<file path="src/rtl/track_pkg.sv">
// Shared definitions for the track sequencer.
// Contents:
//   - the sequencer state encoding (also driven out on seq_state for debug)
//   - timing constants (debounce length, launch length)
//   - the wheel duty and servo width constants
//   - helpers that classify the sensor pattern and map a state to its outputs
package track_pkg;

  typedef enum logic [2:0] {
    ST_IDLE     = 3'd0,
    ST_LAUNCH   = 3'd1,
    ST_STRAIGHT = 3'd2,
    ST_LEFT     = 3'd3,
    ST_RIGHT    = 3'd4,
    ST_CROSS    = 3'd5,
    ST_STOP     = 3'd6
  } seq_state_e;

  // Steering request decoded from the four line sensors.
  typedef enum logic [2:0] {
    PAT_STRAIGHT = 3'd0,
    PAT_CROSS    = 3'd1,
    PAT_LEFT     = 3'd2,
    PAT_RIGHT    = 3'd3,
    PAT_HOLD     = 3'd4
  } pattern_e;

  localparam int DEB_CYCLES    = 16;
  localparam int LAUNCH_FRAMES = 4;

  localparam logic [9:0]  DUTY_LAUNCH  = 10'd470;
  localparam logic [9:0]  DUTY_RUN     = 10'd50;
  localparam logic [9:0]  DUTY_SLOW    = 10'd30;
  localparam logic [9:0]  DUTY_STOP    = 10'd0;

  localparam logic [19:0] STEER_CENTER = 20'd70000;
  localparam logic [19:0] STEER_LEFT   = 20'd35000;
  localparam logic [19:0] STEER_RIGHT  = 20'd100000;

  function automatic pattern_e classify(input logic l, input logic ml,
                                        input logic mr, input logic r);
    logic lft;
    logic rgt;
    lft = l | ml;
    rgt = mr | r;
    if (!l && !ml && !mr && !r)     return PAT_STRAIGHT;
    else if (l && ml && mr && r)    return PAT_CROSS;
    else if (lft && !rgt)           return PAT_LEFT;
    else if (rgt && !lft)           return PAT_RIGHT;
    else                            return PAT_HOLD;
  endfunction

  // Tracking state selected by a pattern; an ambiguous pattern keeps hold_st.
  function automatic seq_state_e track_from(input pattern_e pat,
                                            input seq_state_e hold_st);
    case (pat)
      PAT_STRAIGHT: return ST_STRAIGHT;
      PAT_CROSS:    return ST_CROSS;
      PAT_LEFT:     return ST_LEFT;
      PAT_RIGHT:    return ST_RIGHT;
      default:      return hold_st;
    endcase
  endfunction

  // Servo width for a pattern while launching; ambiguous keeps the last width.
  function automatic logic [19:0] launch_steer(input pattern_e pat,
                                               input logic [19:0] last);
    case (pat)
      PAT_LEFT:     return STEER_LEFT;
      PAT_RIGHT:    return STEER_RIGHT;
      PAT_STRAIGHT,
      PAT_CROSS:    return STEER_CENTER;
      default:      return last;
    endcase
  endfunction

  function automatic logic [9:0] duty_of(input seq_state_e st);
    case (st)
      ST_LAUNCH:   return DUTY_LAUNCH;
      ST_STRAIGHT,
      ST_LEFT,
      ST_RIGHT:    return DUTY_RUN;
      ST_CROSS:    return DUTY_SLOW;
      default:     return DUTY_STOP;
    endcase
  endfunction

  function automatic logic [19:0] steer_of(input seq_state_e st);
    case (st)
      ST_LEFT:  return STEER_LEFT;
      ST_RIGHT: return STEER_RIGHT;
      default:  return STEER_CENTER;
    endcase
  endfunction

endpackage

</file>
<file path="src/rtl/ir_debounce.sv">
// Two-flop synchroniser followed by a debouncer for one asynchronous sensor.
// Ports:
//   clk   - system clock
//   rst_n - asynchronous active-low reset (clears synchroniser, counter, output)
//   din   - raw asynchronous sensor input
//   dout  - accepted (debounced) value; changes only after DEB_CYCLES
//           consecutive synchronised samples that differ from it
module ir_debounce #(
  parameter int DEB_CYCLES = 16
) (
  input  logic clk,
  input  logic rst_n,
  input  logic din,
  output logic dout
);

  localparam int               CNT_W    = $clog2(DEB_CYCLES + 1);
  localparam logic [CNT_W-1:0] CNT_LAST = CNT_W'(DEB_CYCLES - 1);

  logic             sync_p0;
  logic             sync_p1;
  logic [CNT_W-1:0] cnt;

  // Because the signal is binary, "differs from the accepted value" on
  // consecutive samples means those samples are all equal to each other, so
  // a single run counter is enough; any sample matching dout restarts it.
  always_ff @(posedge clk or negedge rst_n) begin
    if (!rst_n) begin
      sync_p0 <= 1'b0;
      sync_p1 <= 1'b0;
      cnt     <= '0;
      dout    <= 1'b0;
    end else begin
      // stage p0 -> p1: metastability filter
      sync_p0 <= din;
      sync_p1 <= sync_p0;
      // stage p1 -> dout: debounce
      if (sync_p1 == dout) begin
        cnt <= '0;
      end else if (cnt == CNT_LAST) begin
        dout <= sync_p1;
        cnt  <= '0;
      end else begin
        cnt <= cnt + 1'b1;
      end
    end
  end

endmodule

</file>
<file path="src/rtl/track_sequencer.sv">
// Line-following sequencer: debounces five sensors and, once per PWM frame,
// picks a driving state and the matching rear-wheel duty and servo width.
// Ports:
//   clk          - system clock, rising edge
//   rst_n        - asynchronous active-low reset
//   ir_left, ir_mid_left, ir_mid_right, ir_right - line sensors (1 = line)
//   tail         - end-of-track marker sensor
//   frame_tick   - one-cycle pulse at the start of each PWM period
//   wheel_duty   - rear-wheel high time, counts out of 1000
//   steer_width  - servo high time in clk cycles
//   seq_state    - current state encoding, debug only
module track_sequencer
  import track_pkg::*;
(
  input  logic        clk,
  input  logic        rst_n,
  input  logic        ir_left,
  input  logic        ir_mid_left,
  input  logic        ir_mid_right,
  input  logic        ir_right,
  input  logic        tail,
  input  logic        frame_tick,
  output logic [9:0]  wheel_duty,
  output logic [19:0] steer_width,
  output logic [2:0]  seq_state
);

  logic l_db;
  logic ml_db;
  logic mr_db;
  logic r_db;
  logic tail_db;

  ir_debounce #(.DEB_CYCLES(DEB_CYCLES)) u_db_left (
    .clk(clk), .rst_n(rst_n), .din(ir_left),      .dout(l_db));
  ir_debounce #(.DEB_CYCLES(DEB_CYCLES)) u_db_mid_left (
    .clk(clk), .rst_n(rst_n), .din(ir_mid_left),  .dout(ml_db));
  ir_debounce #(.DEB_CYCLES(DEB_CYCLES)) u_db_mid_right (
    .clk(clk), .rst_n(rst_n), .din(ir_mid_right), .dout(mr_db));
  ir_debounce #(.DEB_CYCLES(DEB_CYCLES)) u_db_right (
    .clk(clk), .rst_n(rst_n), .din(ir_right),     .dout(r_db));
  ir_debounce #(.DEB_CYCLES(DEB_CYCLES)) u_db_tail (
    .clk(clk), .rst_n(rst_n), .din(tail),         .dout(tail_db));

  localparam logic [2:0] LAUNCH_LAST = 3'(LAUNCH_FRAMES - 1);

  seq_state_e  state;
  seq_state_e  state_nxt;
  logic [2:0]  launch_cnt;
  logic [2:0]  launch_cnt_nxt;
  logic [9:0]  duty_nxt;
  logic [19:0] steer_nxt;
  pattern_e    pat;

  assign pat       = classify(l_db, ml_db, mr_db, r_db);
  assign seq_state = state;

  always_ff @(posedge clk or negedge rst_n) begin
    if (!rst_n) begin
      state       <= ST_IDLE;
      launch_cnt  <= 3'd0;
      wheel_duty  <= DUTY_STOP;
      steer_width <= STEER_CENTER;
    end else begin
      state       <= state_nxt;
      launch_cnt  <= launch_cnt_nxt;
      wheel_duty  <= duty_nxt;
      steer_width <= steer_nxt;
    end
  end

  // Everything holds between frame ticks; decisions are made only on a tick.
  // launch_cnt is cleared on entry (the entry tick is frame 1), so the exit
  // happens on the tick that finds it at LAUNCH_FRAMES-1.
  always_comb begin
    state_nxt      = state;
    launch_cnt_nxt = launch_cnt;
    duty_nxt       = wheel_duty;
    steer_nxt      = steer_width;
    if (frame_tick) begin
      if (tail_db) begin
        state_nxt = ST_STOP;
        duty_nxt  = DUTY_STOP;
        steer_nxt = STEER_CENTER;
      end else begin
        case (state)
          ST_IDLE: begin
            state_nxt      = ST_LAUNCH;
            launch_cnt_nxt = 3'd0;
            duty_nxt       = DUTY_LAUNCH;
            steer_nxt      = launch_steer(pat, steer_width);
          end
          ST_LAUNCH: begin
            if (launch_cnt >= LAUNCH_LAST) begin
              // No tracking state exists yet, so an ambiguous pattern
              // falls back to STRAIGHT.
              state_nxt = track_from(pat, ST_STRAIGHT);
              duty_nxt  = duty_of(state_nxt);
              steer_nxt = steer_of(state_nxt);
            end else begin
              launch_cnt_nxt = (launch_cnt == 3'd7) ? launch_cnt
                                                    : launch_cnt + 3'd1;
              duty_nxt       = DUTY_LAUNCH;
              steer_nxt      = launch_steer(pat, steer_width);
            end
          end
          ST_STRAIGHT, ST_LEFT, ST_RIGHT, ST_CROSS: begin
            state_nxt = track_from(pat, state);
            duty_nxt  = duty_of(state_nxt);
            steer_nxt = steer_of(state_nxt);
          end
          ST_STOP: begin
            duty_nxt  = DUTY_STOP;
            steer_nxt = STEER_CENTER;
          end
          default: begin
            state_nxt = ST_IDLE;
            duty_nxt  = DUTY_STOP;
            steer_nxt = STEER_CENTER;
          end
        endcase
      end
    end
  end

endmodule

</file>
<file path="config.mk">
export PLATFORM = ihp-sg13g2
export DESIGN_NAME = track_sequencer
export DESIGN_NICKNAME = d
export VERILOG_FILES = /design/src/rtl/track_pkg.sv /design/src/rtl/ir_debounce.sv /design/src/rtl/track_sequencer.sv
export SDC_FILE = /design/constraint.sdc
export NUM_CORES = 1
export LEC_CHECK = 0
export ABC_AREA = 0
export BUFFER_PORTS_ARGS = -buffer_cell sg13g2_buf_2
export CAP_MARGIN = 10
export CORE_MARGIN = 20
export CORE_UTILIZATION = 52
export CTS_CLUSTER_DIAMETER = 50
export DETAILED_ROUTE_END_ITERATION = 12
export PLACE_DENSITY = 0.75
export SLEW_MARGIN = 15
export SYNTH_ARGS = -nofsm -noshare
export SYNTH_HDL_FRONTEND = slang
export SYNTH_SLANG_ARGS = --single-unit
</file>
<file path="constraint.sdc">
create_clock -name clk -period 1.2 [get_ports clk]
set_input_delay 0.06 -clock clk [delete_from_list [all_inputs] [get_ports clk]]
set_output_delay 0.06 -clock clk [all_outputs]
set_load 0.05 [all_outputs]
</file>
Word level (Yosys, flattened, before mapping)
Cells that the tools add are included.

word-level totals
  register bits = 76
  logic and storage cells = 141

operators by class
  bitwise operators = 8
  order comparisons = 1
  add/sub/neg operators = 6
  reduce and logical (&&, ||, !) cells = 28
  muxes and demuxes = 40
  eq/ne operators = 34

operators by type and width
  kind                   count
  $pmux W20 S3           2
  $pmux W17 S2           2
  $pmux W9 S3            2
  $mux W5                10
  $mux W3                15
  $mux W20               2
  $pmux W10 S3           1
  $add A5 B1 Y5 const B  5
  $eq A5 B4 Y1 const B   5
  $eq A3 B2 Y1 const B   8
  $eq A3 B3 Y1 const B   8
  $pmux W3 S4            2
  $mux W10               2
  $eq A3 B1 Y1 const B   4
  $reduce_and A2 Y1      5
  $pmux W3 S3            1
  $logic_and A1 B1 Y1    8
  $logic_not A1 Y1       6
  $logic_not A3 Y1       2
  $not A1 Y1             6
  $pmux W3 S2            1
  $reduce_or A3 Y1       2
  $eq A1 B1 Y1           5
  $reduce_and A5 Y1      1
  10 further kinds       12

Longest topological paths before layout
Gate-level depths: netlist of run 1.

  word-level depth = 19
  mapped depth = 7
  depth with buffers taken out = 5

Cells and area by module
Synthesis of run 1 repeated with hierarchy kept, for this count alone.

second synthesis, totals
  cell total of the unflattened synthesis = 319
  area, all modules = 5869.4 um^2

modules (own cells, without submodules)
  module           times used  sequential area each (um^2)  cells an instance  area each (um^2)
  track_sequencer  1           1518.7                       204                3102.4
  ir_debounce      5           391.9                        23                 553.4

Least setup slack after synthesis of run 1
No wires, ideal clock.

  path kind = register -> register
  from = register state[1], in the netlist seq_state[1]
  to = register wheel_duty[2]
  stages on the path, launching flop included = 7
  library setup time = 0.130 ns
  path slack = 0.040 ns
  data required time = 1.070 ns
  arrival time = 1.030 ns
  clock period less this slack = 1.160 ns
  cell sequence = dfrbpq_1 buf_16 nor2b_1 a21o_1 a21o_1 a21oi_1 a22oi_1

on the way
  word-level cells in the longest chain between the ends = 9

RTL lines
  item                                          line                   text
  from (decl)                                   track_sequencer.sv:47  seq_state_e state;
  from (signal assigned)                        track_sequencer.sv:65  state <= state_nxt;
  $pmux W3 S4                                   track_pkg.sv:56        case (pat)
  $mux W3                                       track_sequencer.sv:86  case (state)
  $mux W3                                       track_sequencer.sv:81  if (tail_db) begin
  $mux W3                                       track_sequencer.sv:80  if (frame_tick) begin
  $eq A3 B3 Y1 or $eq A3 B2 Y1 (tied branches)  track_pkg.sv:78        case (st)
  $reduce_or A3 Y1                              track_pkg.sv:78
  $pmux W9 S3                                   track_pkg.sv:78
  $pmux W10 S3 (*)                              track_sequencer.sv:86
  $mux W10 (*)                                  track_sequencer.sv:81
  to (signal assigned)                          track_sequencer.sv:67  wheel_duty <= duty_nxt;
  to (decl)                                     track_sequencer.sv:23  output logic [9:0] wheel_duty,

Mark *: on every way between the ends. The rest lies on a longest branch, timed or not. The select of a mux whose other input is x is not followed.
A chain may end at the register's enable or synchronous reset.

Worst setup path in the final report of run 1
  from = register u_db_right.dout
  to = register steer_width[4]

on the way
  word-level cells in the longest chain between the ends = 17

RTL lines
  item                                                     line                              text
  from (decl)                                              ir_debounce.sv:14                 output logic dout
  from (signal assigned)                                   ir_debounce.sv:41                 dout <= sync_p1;
  $or A1 B1 Y1                                             track_pkg.sv:45                   rgt = mr | r;
  $logic_and A1 B1 Y1 or $logic_not A1 Y1 (tied branches)  track_pkg.sv:49, track_pkg.sv:48
  $mux W3 or $logic_and A1 B1 Y1 (tied branches)           track_pkg.sv:49, track_pkg.sv:48
  $mux W3                                                  track_pkg.sv:48                   else if (lft && !rgt) return PAT_LEFT;
  $mux W3                                                  track_pkg.sv:47                   else if (l && ml && mr && r) return PAT_CROSS;
  $mux W3 (*)                                              track_pkg.sv:46                   if (!l && !ml && !mr && !r) return PAT_STRAIGHT;
  $eq A3 B2 Y1 or $eq A3 B1 Y1 (tied branches)             track_pkg.sv:56, track_pkg.sv:68
  $pmux W3 S3                                              track_pkg.sv:56
  $mux W3                                                  track_sequencer.sv:94             if (launch_cnt >= LAUNCH_LAST) begin
  $mux W3                                                  track_sequencer.sv:86
  $mux W3                                                  track_sequencer.sv:81
  $mux W3                                                  track_sequencer.sv:80
  $eq A3 B3 Y1 or $eq A3 B2 Y1 (tied branches)             track_pkg.sv:89                   case (st)
  $pmux W17 S2                                             track_pkg.sv:89
  $mux W20                                                 track_sequencer.sv:94
  $pmux W20 S3 (*)                                         track_sequencer.sv:86
  $mux W20 (*)                                             track_sequencer.sv:81
  to (signal assigned)                                     track_sequencer.sv:68             steer_width <= steer_nxt;
  to (decl)                                                track_sequencer.sv:24             output logic [19:0] steer_width,

Marks and branches as above.

==> impl_metrics.yaml, run 1 <==
floorplan:
  start_util_pct: 54.27
  die_w_um: 146.3
  die_area_um2: 21400
  fp.dieH_um: 146.3
  taps: 0
  io_pins: 41
  coreArea_um2: 10830
  fp-row-count: 27
synth:
  synth_largest_area_cell: "dfrbpq_1"
  synth_simple_gate_area_share_pct: 18.84
  syn_area_per_cell_um2: 18.71
  synth.most_common_cell: "dfrbpq_1"
  synthMuxAreaShare_pct: 1.544
  synth_comb_area_leader: "simple AND/OR/NAND/NOR gates"
  ys_seq_area_share_pct: 59.21
  ys_top_cells_by_area: "dfrbpq_1 (59%), nor2_1 (4.8%), o21ai_1 (3.7%), nand2_1 (2.8%), xnor2_1 (2.7%)"
  synth-xor-area-share_pct: 5.189
  synthCells: 314
  ys_top_cells_by_count: "dfrbpq_1 (71), nor2_1 (39), o21ai_1 (24)"
  synth_cell_types: 35
  synth_compound_area_share_pct: 10.25
  synth_top_area_share_pct: 59.21
  synth_flop_cell: "dfrbpq_1"
  syn-cell-area_um2: 5875
  synth_warnings: 1
  ys_ff_latch: 71
detailed_routing:
  drt_iter0_markers: 122
  routed_wl_mm: 9.683
  drc: 0
  wl_per_cell_um: 24.09
  dr.pass1.iters: 4
  wl_metal2_mm: 5.191
  route.metal4.wl_um: 296
  num_vias: 2459
  via_per_inst: 6.117
  ant_nets: 0
  metal3_length_mm: 4.195
grt:
  grt_overflow: 0
  grt_pass1_vias: 2479
  grt_first_pass_wirelength_mm: 15.68
  gr-usage-all-layers_pct: 6.428
  grt_max_degree: 17
  antenna_found_initial: 0
sta:
  period_needed_ns: 1.141
  hold_viol: 0
  min_period_over_period_pct: 95.07
  slew_headroom_pct: 90.59
  setup_viol: 0
  tightest_slew_ns: 0.2360
  finalSetupTns_ns: 0
  finClkSkew_ns: 0.004306
  drv_fanout: 1
  max_freq_mhz: 876.6
  grt_setup_unrepaired: "false"
  drv_slew: 0
  fin_ws_ns: 0.05917
worst_setup_path:
  worst-path-buf-inv: 1
  path_cells: "and4_1 > buf_1 > a21oi_1 > a22oi_1 > nor3_2 > or3_1"
  critical_path_class: "reg -> reg"
  crit_path_start_kind: "flip-flop"
  worst-path-max-fanout: 7
  cp.arrival_ns: 1.35
  max_stage_delay_ns: 0.26
  critPathRequiredTime_ns: 1.41
  cp_top_family: "simple AND/OR/NAND/NOR gates"
  slowest_stage: "and4_1"
  worstSetupEndpointType: "flip-flop"
finish:
  antenna_cells: 0
  drive_gt1_share_pct: 17.91
  utilization_pct: 62.85
  syn_to_final_growth_pct: 15.81
  nNetsFinal: 403
cts:
  cts_sinks: 71
  clk_pin_slew_ns: 0.03
  clock_latency_ns: 0.33
  cts_made_buffers: 17
  cts_root_buf: "buf_4"
  clockBufferDepth: 2
  cts_tree: "built"
  htreeDepth: 4
  post-cts-setup-buffers: 0
power_and_ir_drop:
  switchingPower_uw: 744.8
  p_seq_share_pct: 64.7
  total_power_mw: 5.073
  p_sw_share_pct: 14.68
  clockPowerShare_pct: 32.4
  p_int_mw: 4.328
  combPwrFrac_pct: 2.8
  ir_drop_v: 0.004595
  power_density_nw_per_um2: 745.6
  p_leak_nw: 294.1
placement:
  dp_hpwl_mm: 7.374
  pre_cts_slack_ns: 0.06860
  gp_congestion: 0.4916
  port_buffers: 38
outcome:
  status: "complete, but fails checks"
  violations: "fanout limit"
worst_hold_path:
  hold_path_class: "in -> async"
flow_run:
  drv_cap: 0
==> through the flow <==
step / hold WS [ns] / instances / cell area [µm²]
floorplan: 0.09223 / 315 / 5882
detailed placement: 0.1529 / 370 / 6261
global route: 0.09888 / 402 / 6804
finish: 0.1024 / 402 / 6804
global placement: 0.1514 / 370 / 6261
CTS: 0.1027 / 402 / 6800
==> metal layers <==
metal / vias to the layer above / share of wire, % / global-route usage [%]
Metal4: 0 / 3.1 / 0
Metal1: 1274 / - / -
Metal5: - / 0 / 0
Metal3: 57 / 43 / 9.969
Metal2: 1128 / 54 / 16.55
==> placed cells by master (no fill, tap or decap), drive strengths merged <==
cell	netlist	routed
nand2b	1	1
tielo	1	2
nand3b	2	2
inv	17	26
nor2	44	44
a22oi	7	7
and2	17	17
buf	13	85
a221oi	3	3
and4	1	1
a21o	10	10
mux2	5	5
a21oi	14	14
nor2b	9	9
dlygate4sd3	0	6
dfrbpq	71	71
or3	2	2
xnor2	11	11
xor2	10	10
nand2	24	24
nand3	10	10
nor4	1	1
nor3	6	6
or2	3	3
nand4	8	8
o21ai	24	24
==> logic make-up (layout without fill, tap and decap cells) <==
family | count (synthesis) | in the layout
mux | 5 | 5
simple gates | 128 | 128
xor+xnor | 21 | 21
buf+inv | 30 | 117
flops | 71 | 71
compound gates | 58 | 58
other cells | 1 | 2
==> layout make-up <==
| cell class | instances | area (µm²) |
|---|---|---|
| tie cells | 2 | 14.52 |
| clock buffers | 17 | 391.9 |
| multi-input cells | 212 | 2105 |
| repair buffers | 74 | 669.5 |
| clock inverters | 9 | 48.99 |
| fillers | 529 | 4023 |
| flip-flops and latches | 71 | 3480 |
| inverters | 17 | 94.35 |
==> what timing repair did <==
action,CTS,global route
setup endpoints to repair,0,5
hold buffers,6,0
endpoints found under the hold margin,6,0
resized for setup,0,2
==> flip-flops by register name, indices dropped and copies added (netlist names), 3 cells and up <==
name                count
u_db_tail.cnt           5
launch_cnt              3
u_db_left.cnt           5
u_db_right.cnt          5
steer_width            20
u_db_mid_left.cnt       5
wheel_duty              5
seq_state               3
u_db_mid_right.cnt      5
==> path summary, 6_finish.rpt <==
kind,from,to,slack [ns],cells past startpoint
setup reg to reg,u_db_right.dout,steer_width[4],0.06,6
hold reg to reg,u_db_left.sync_p0,u_db_left.sync_p1,0.19,0
min in group clk,u_db_left.sync_p0,u_db_left.sync_p1,0.19,0
hold / removal,rst_n,u_db_right.cnt[2],0.10,2
max in group asynchronous,rst_n,u_db_left.cnt[2],0.81,3
setup / recovery,u_db_right.dout,steer_width[4],0.06,6
==> power groups by stage <==
stage	registers [mW]	logic (mW)	clock network, mW
finish	3.28	0.144	1.65
global placement	3.31	0.127	0
global route	3.29	0.159	1.79
CTS	3.28	0.146	1.68
detailed placement	3.31	0.132	0
floorplan	3.31	0.0605	0
(Power assumes the default switching activity.)
==> run 2: changes to the inputs <==
CORE_UTILIZATION = 48   (was 52)
PLACE_DENSITY = 0.7   (was 0.75)
==> run 2 against run 1 <==
Net effect: the run still ends with fanout limit unresolved; non-clock buffer count did not move; core utilization is 4.5 points lower; global-route usage shrank 0.51 points; register-to-register slack barely moved; setup slack gained 0.011 ns; clock skew is 0.0011 ns higher; clock power is essentially flat; count of clock-buffer cells in the layout stayed put; flip-flop and latch count unchanged; cell area is 0.16% higher; fmax up 0.98%; sequential power is essentially flat; largest power group unchanged.
==> impl_metrics.yaml, run 2 (synthesized netlist as in run 1, its figures left out) <==
floorplan:
  fp-row-count: 28
  die_area_um2: 22690
  fp.dieH_um: 150.6
  taps: 0
  start_util_pct: 50.28
  coreArea_um2: 11680
  io_pins: 41
  die_w_um: 150.6
detailed_routing:
  metal3_length_mm: 4.226
  wl_per_cell_um: 23.20
  drt_iter0_markers: 76
  maxUsedRoutingLayer: "Metal4"
  dr.pass1.iters: 4
  routed_wl_mm: 9.328
  ant_nets: 0
  drc: 0
  wl_metal2_mm: 4.914
  route.metal4.wl_um: 187
  num_vias: 2393
  via_per_inst: 5.953
cts:
  clock_latency_ns: 0.33
  clockBufferDepth: 2
  cts_made_buffers: 17
  cts_sinks: 71
  cts_tree: "built"
  htreeDepth: 4
  cts_root_buf: "buf_4"
  post-cts-setup-buffers: 0
  clk_pin_slew_ns: 0.03
sta:
  min_period_over_period_pct: 94.15
  finalSetupTns_ns: 0
  tightest_slew_ns: 0.2567
  grt_setup_unrepaired: "false"
  max_freq_mhz: 885.1
  drv_slew: 0
  drv_fanout: 1
  finClkSkew_ns: 0.005373
  slew_headroom_pct: 89.76
  setup_viol: 0
  period_needed_ns: 1.130
  hold_viol: 0
  holdWs_ns: 0.03845
finish:
  drive_gt1_share_pct: 18.66
  nNetsFinal: 403
  syn_to_final_growth_pct: 16.00
  most-common-layout-cells: "dfrbpq_1 (71), buf_2 (45), nor2_1 (39)"
  utilization_pct: 58.32
  fillers: 606
  fin_cells: 402
  regMostFlops: "steer_width"
  largest_reg_flops: 20
  antenna_cells: 0
  final_common_cell: "dfrbpq_1"
worst_setup_path:
  slowest_stage: "dfrbpq_1"
  worst-path-buf-inv: 1
  crit_top_cell: "a21o_1"
  critPathRequiredTime_ns: 1.40
  max_stage_delay_ns: 0.21
  crit_path_start_kind: "flip-flop"
  worstSetupEndpointType: "flip-flop"
  worst-path-max-fanout: 5
  cp.arrival_ns: 1.33
  cp_top_family: "compound AO/OA/AOI/OAI gates"
  path_cells: "buf_1 > nor2b_1 > a21o_1 > a21o_1 > a21oi_1 > a22oi_1"
  critical_path_class: "reg -> reg"
placement:
  place_inst: 370
  dp_hpwl_mm: 7.135
  port_buffers: 38
  gp_congestion: 0.4845
worst_hold_path:
  hold_path_class: "in -> reg"
power_and_ir_drop:
  power_density_nw_per_um2: 746.1
  p_leak_nw: 344.4
  ir_drop_v: 0.008259
  combPwrFrac_pct: 2.8
  total_power_mw: 5.085
  switchingPower_uw: 754.4
  p_seq_share_pct: 64.5
  p_sw_share_pct: 14.84
  p_int_mw: 4.330
  clockPowerShare_pct: 32.7
outcome:
  violations: "fanout limit"
  status: "complete, but fails checks"
grt:
  grt_pass1_vias: 2427
  gr-usage-all-layers_pct: 5.915
  grt_first_pass_wirelength_mm: 14.77
  grt_max_degree: 17
  grt_overflow: 0
  antenna_found_initial: 0
flow_run:
  drv_cap: 0
run 2: what timing repair did:
action / 4_1_cts / 5_1_grt
resized for setup: 0 / 2
hold endpoints to repair: 7 / 0
hold buffers: 6 / 0
endpoints found under the setup margin: 0 / 5
run 2: worst paths after layout:
kind / from / to / slack [ns] / cells after the start
setup reg to reg: seq_state[2] / wheel_duty[3] / 0.07 / 6
hold / removal: frame_tick / steer_width[6] / 0.04 / 4
max in group asynchronous: rst_n / steer_width[17] / 0.51 / 4
setup / recovery: seq_state[2] / wheel_duty[3] / 0.07 / 6
min in group asynchronous: rst_n / u_db_right.sync_p0 / 0.32 / 2
hold reg to reg: u_db_mid_left.sync_p0 / u_db_mid_left.sync_p1 / 0.19 / 0
run 2: layer usage:
metal | global-route usage (%) | vias up
Metal1 | - | 1284
Metal2 | 14.34 | 1068
Metal3 | 9.818 | 41
Metal4 | 0 | 0
Metal5 | 0 | -
run 2: through the flow:
step | area (µm²) | setup WS (ns)
after floorplan | 5882 | 0.04045
after global placement | 6272 | 0.05710
after detailed placement | 6272 | 0.05665
after CTS | 6811 | 0.05163
after global routing | 6815 | 0.006258
final | 6815 | 0.07022
run 2: power groups by stage:
| stage | clock, mW | combinational [mW] | sequential (mW) |
|---|---|---|---|
| 4_1_cts | 1.69 | 0.145 | 3.28 |
| 3_5_place_dp | 0 | 0.133 | 3.31 |
| 5_1_grt | 1.80 | 0.158 | 3.28 |
| 2_1_floorplan | 0 | 0.0605 | 3.31 |
| 3_3_place_gp | 0 | 0.130 | 3.31 |
| 6_report | 1.66 | 0.143 | 3.28 |
run 2: area by class of cell:
| cell class | count | area [µm²] | area share [%] |
|---|---|---|---|
| clock buffers | 17 | 391.9 | 5.751 |
| clock inverters | 9 | 48.99 | 0.7188 |
| inverters | 17 | 94.35 | 1.384 |
| multi-input cells | 212 | 2107 | 30.91 |
| flip-flops and latches | 71 | 3478 | 51.04 |
| tie cells | 2 | 14.52 | 0.2130 |
| repair buffers | 74 | 680.4 | 9.984 |
run 2: tightest hold or removal path, cell delays in order:
cell and delay (ns):
buf_2 0.07, inv_1 0.10, nand2_1 0.07, o21ai_1 0.04
==> run 3: changes to the inputs <==
SLEW_MARGIN = 20   (was 15)
SYNTH_HIERARCHICAL = 1   (was unset)
clock period = 1.35 ns   (was 1.2 ns; I/O delays follow)
==> run 3 against run 2 <==
Net effect: sequential share of layout area down 0.74 points; setup slack improved by 0.052 ns; synthesized area about the same; via count is 1.7% higher; non-clock buffer count rose by 8; flip-flop and latch count did not move; the run still ends with fanout limit unresolved; fmax down 8.0%; critical endpoint is now steer_width[6]; cell area rose by 1.5%; highest routed layer unchanged; first-iteration DRC count rose by 32%; sequential power down 2%; core utilization is 0.85 points higher.
==> impl_metrics.yaml, run 3 <==
power_and_ir_drop:
  p_seq_share_pct: 56.6
  p_sw_share_pct: 23.62
  switchingPower_mw: 1.336
  clockPowerShare_pct: 26.0
  power_density_nw_per_um2: 818.1
  combPwrFrac_pct: 17.4
  ir_drop_v: 0.008994
  p_int_mw: 4.320
  p_leak_nw: 336.9
sta:
  setup_viol: 0
  period_needed_ns: 1.228
  tightest_slew_ns: 0.2315
  finClkSkew_ns: 0.007683
  drv_fanout: 1
  max_freq_mhz: 814.2
  slew_headroom_pct: 90.77
  grt_setup_unrepaired: "false"
  hold_viol: 0
  drv_slew: 0
  min_period_over_period_pct: 90.98
  finalSetupTns_ns: 0
grt:
  grt_pass1_vias: 2575
  grt_overflow: 0
  grt_max_degree: 17
  gr-usage-all-layers_pct: 6.023
  antenna_found_initial: 0
  grt_first_pass_wirelength_mm: 15.24
flow_run:
  drv_cap: 0
worst_setup_path:
  critical_path_class: "reg -> reg"
  cp.arrival_ns: 1.44
  r2r_cells: 7
  crit_path_start_kind: "flip-flop"
  critPathRequiredTime_ns: 1.56
  worstSetupEndpointType: "flip-flop"
  worst-path-max-fanout: 8
detailed_routing:
  drt_iter0_markers: 100
  via_per_inst: 5.879
  ant_nets: 0
  dr.pass1.iters: 4
  metal3_length_mm: 4.007
  drc: 0
  wl_metal2_mm: 5.123
  route.metal4.wl_um: 257
  wl_per_cell_um: 22.68
  routed_wl_mm: 9.388
  num_vias: 2434
synth:
  synth_cell_types: 31
  ys_seq_area_share_pct: 59.26
  synth.most_common_cell: "dfrbpq_1"
  synthCells: 319
  synth_largest_area_cell: "dfrbpq_1"
  ys_ff_latch: 71
  synth_flop_cell: "dfrbpq_1"
  syn_area_per_cell_um2: 18.40
  syn-cell-area_um2: 5870
  ys_top_cells_by_count: "dfrbpq_1 (71), nor2_1 (31), o21ai_1 (29)"
  ys_top_cells_by_area: "dfrbpq_1 (59%), o21ai_1 (4.5%), nor2_1 (3.8%), and2_1 (3.2%), xor2_1 (2.7%)"
  synth_warnings: 8
  synth_top_area_share_pct: 59.26
worst_hold_path:
  min_path_cells: 0
  hold_path_class: "reg -> reg"
floorplan:
  die_area_um2: 22670
  start_util_pct: 50.23
  fp-row-count: 28
  io_pins: 41
  die_w_um: 150.6
  fp.dieH_um: 150.6
  taps: 0
  coreArea_um2: 11680
finish:
  drive_gt1_share_pct: 17.63
  utilization_pct: 59.18
  antenna_cells: 0
  regMostFlops: "steer_width"
  syn_to_final_growth_pct: 17.81
  largest_reg_flops: 20
  nNetsFinal: 415
  final_common_cell: "dfrbpq_1"
  most-common-layout-cells: "dfrbpq_1 (71), buf_2 (43), nor2_1 (31), buf_1 (31), o21ai_1 (29)"
cts:
  cts_root_buf: "buf_4"
  cts_sinks: 71
  cts_tree: "built"
  htreeDepth: 4
  clk_pin_slew_ns: 0.03
  clockBufferDepth: 2
  cts_made_buffers: 17
  clock_latency_ns: 0.34
outcome:
  violations: "fanout limit"
  status: "complete, but fails checks"
placement:
  gp_congestion: 0.4764
  port_buffers: 38
  dp_hpwl_mm: 7.080
## run 3: changes by cell type in the layout (fill, tap and decap cells not counted), moves of 3 or more
| cell | delta |
|---|---|
| o21ai_1 | +5 |
| nand4_1 | +4 |
| nor2_1 | -8 |
| and2_1 | +4 |
| buf_1 | +9 |
| nor2_2 | +3 |
| inv_1 | +3 |
## run 3: final cells by class
type,instances,area [µm²]
inverter,19,103.4
multi-input combinational,214,2134
tie,2,14.52
fill,628,4770
timing repair buffer,82,743.9
sequential,71,3478
clock inverter,9,48.99
clock buffer,17,391.9
## run 3: what timing repair did
action                                  in CTS  in global routing
setup buffers                                0                  2
endpoints found under the hold margin       10                  0
endpoints found under the setup margin       0                 13
hold buffers                                 7                  0
resized for setup                            0                  1
## run 3: cells by family after synthesis
kind of cell	count (synthesis)	synth area share, %
compound gates	60	10.41
xor+xnor	21	5.193
buf+inv	33	4.266
flops	71	59.26
mux	5	1.546
other cells	1	0.1237
simple gates	128	19.20
## run 3: path summary, 6_finish.rpt
path                                    start                     to  slack (ns)
setup / recovery           u_db_mid_left/dout         steer_width[6]        0.12
hold / removal              u_db_tail/sync_p0      u_db_tail/sync_p1        0.19
setup reg to reg           u_db_mid_left/dout         steer_width[6]        0.12
hold reg to reg             u_db_tail/sync_p0      u_db_tail/sync_p1        0.19
max in group asynchronous               rst_n          launch_cnt[2]        0.59
min in group asynchronous               rst_n  u_db_mid_left/sync_p0        0.32
## run 3: worst max-delay path, stage by stage (launching register included)
cell and delay, ns:
dfrbpq_1 0.26, or2_2 0.18, and2_1 0.13, a221oi_1 0.08, buf_2 0.11, a221oi_1 0.15
buf_4 0.14, o21ai_1 0.05
## run 3: per-layer routing
metal	GRT usage, %	share of wire, %	up-vias
Metal3	9.343	43	45
Metal2	15.46	55	1077
Metal1	-	-	1312
Metal4	0	2.7	0
Metal5	0	0	-
## run 3: power by group through the flow
stage | clock [mW] | sequential [mW] | combinational, mW
floorplan | 0 | 3.35 | 0.551
global placement | 0 | 3.22 | 0.970
detailed placement | 0 | 3.23 | 0.970
CTS | 1.51 | 3.20 | 0.985
global route | 1.59 | 3.22 | 1.08
finish | 1.47 | 3.20 | 0.984
## run 3: metrics by stage
stage | setup WS (ns) | total power, mW | cell area, µm² | instances | hold slack (ns)
after floorplan | 0.1402 | 3.903 | 5877 | 320 | 0.09973
after global placement | 0.1149 | 4.191 | 6334 | 379 | 0.1584
after detailed placement | 0.07401 | 4.199 | 6334 | 379 | 0.1586
after CTS | 0.05064 | 5.696 | 6889 | 412 | 0.1760
after global routing | 0.01075 | 5.892 | 6915 | 414 | 0.1704
final | 0.1218 | 5.657 | 6915 | 414 | 0.1927
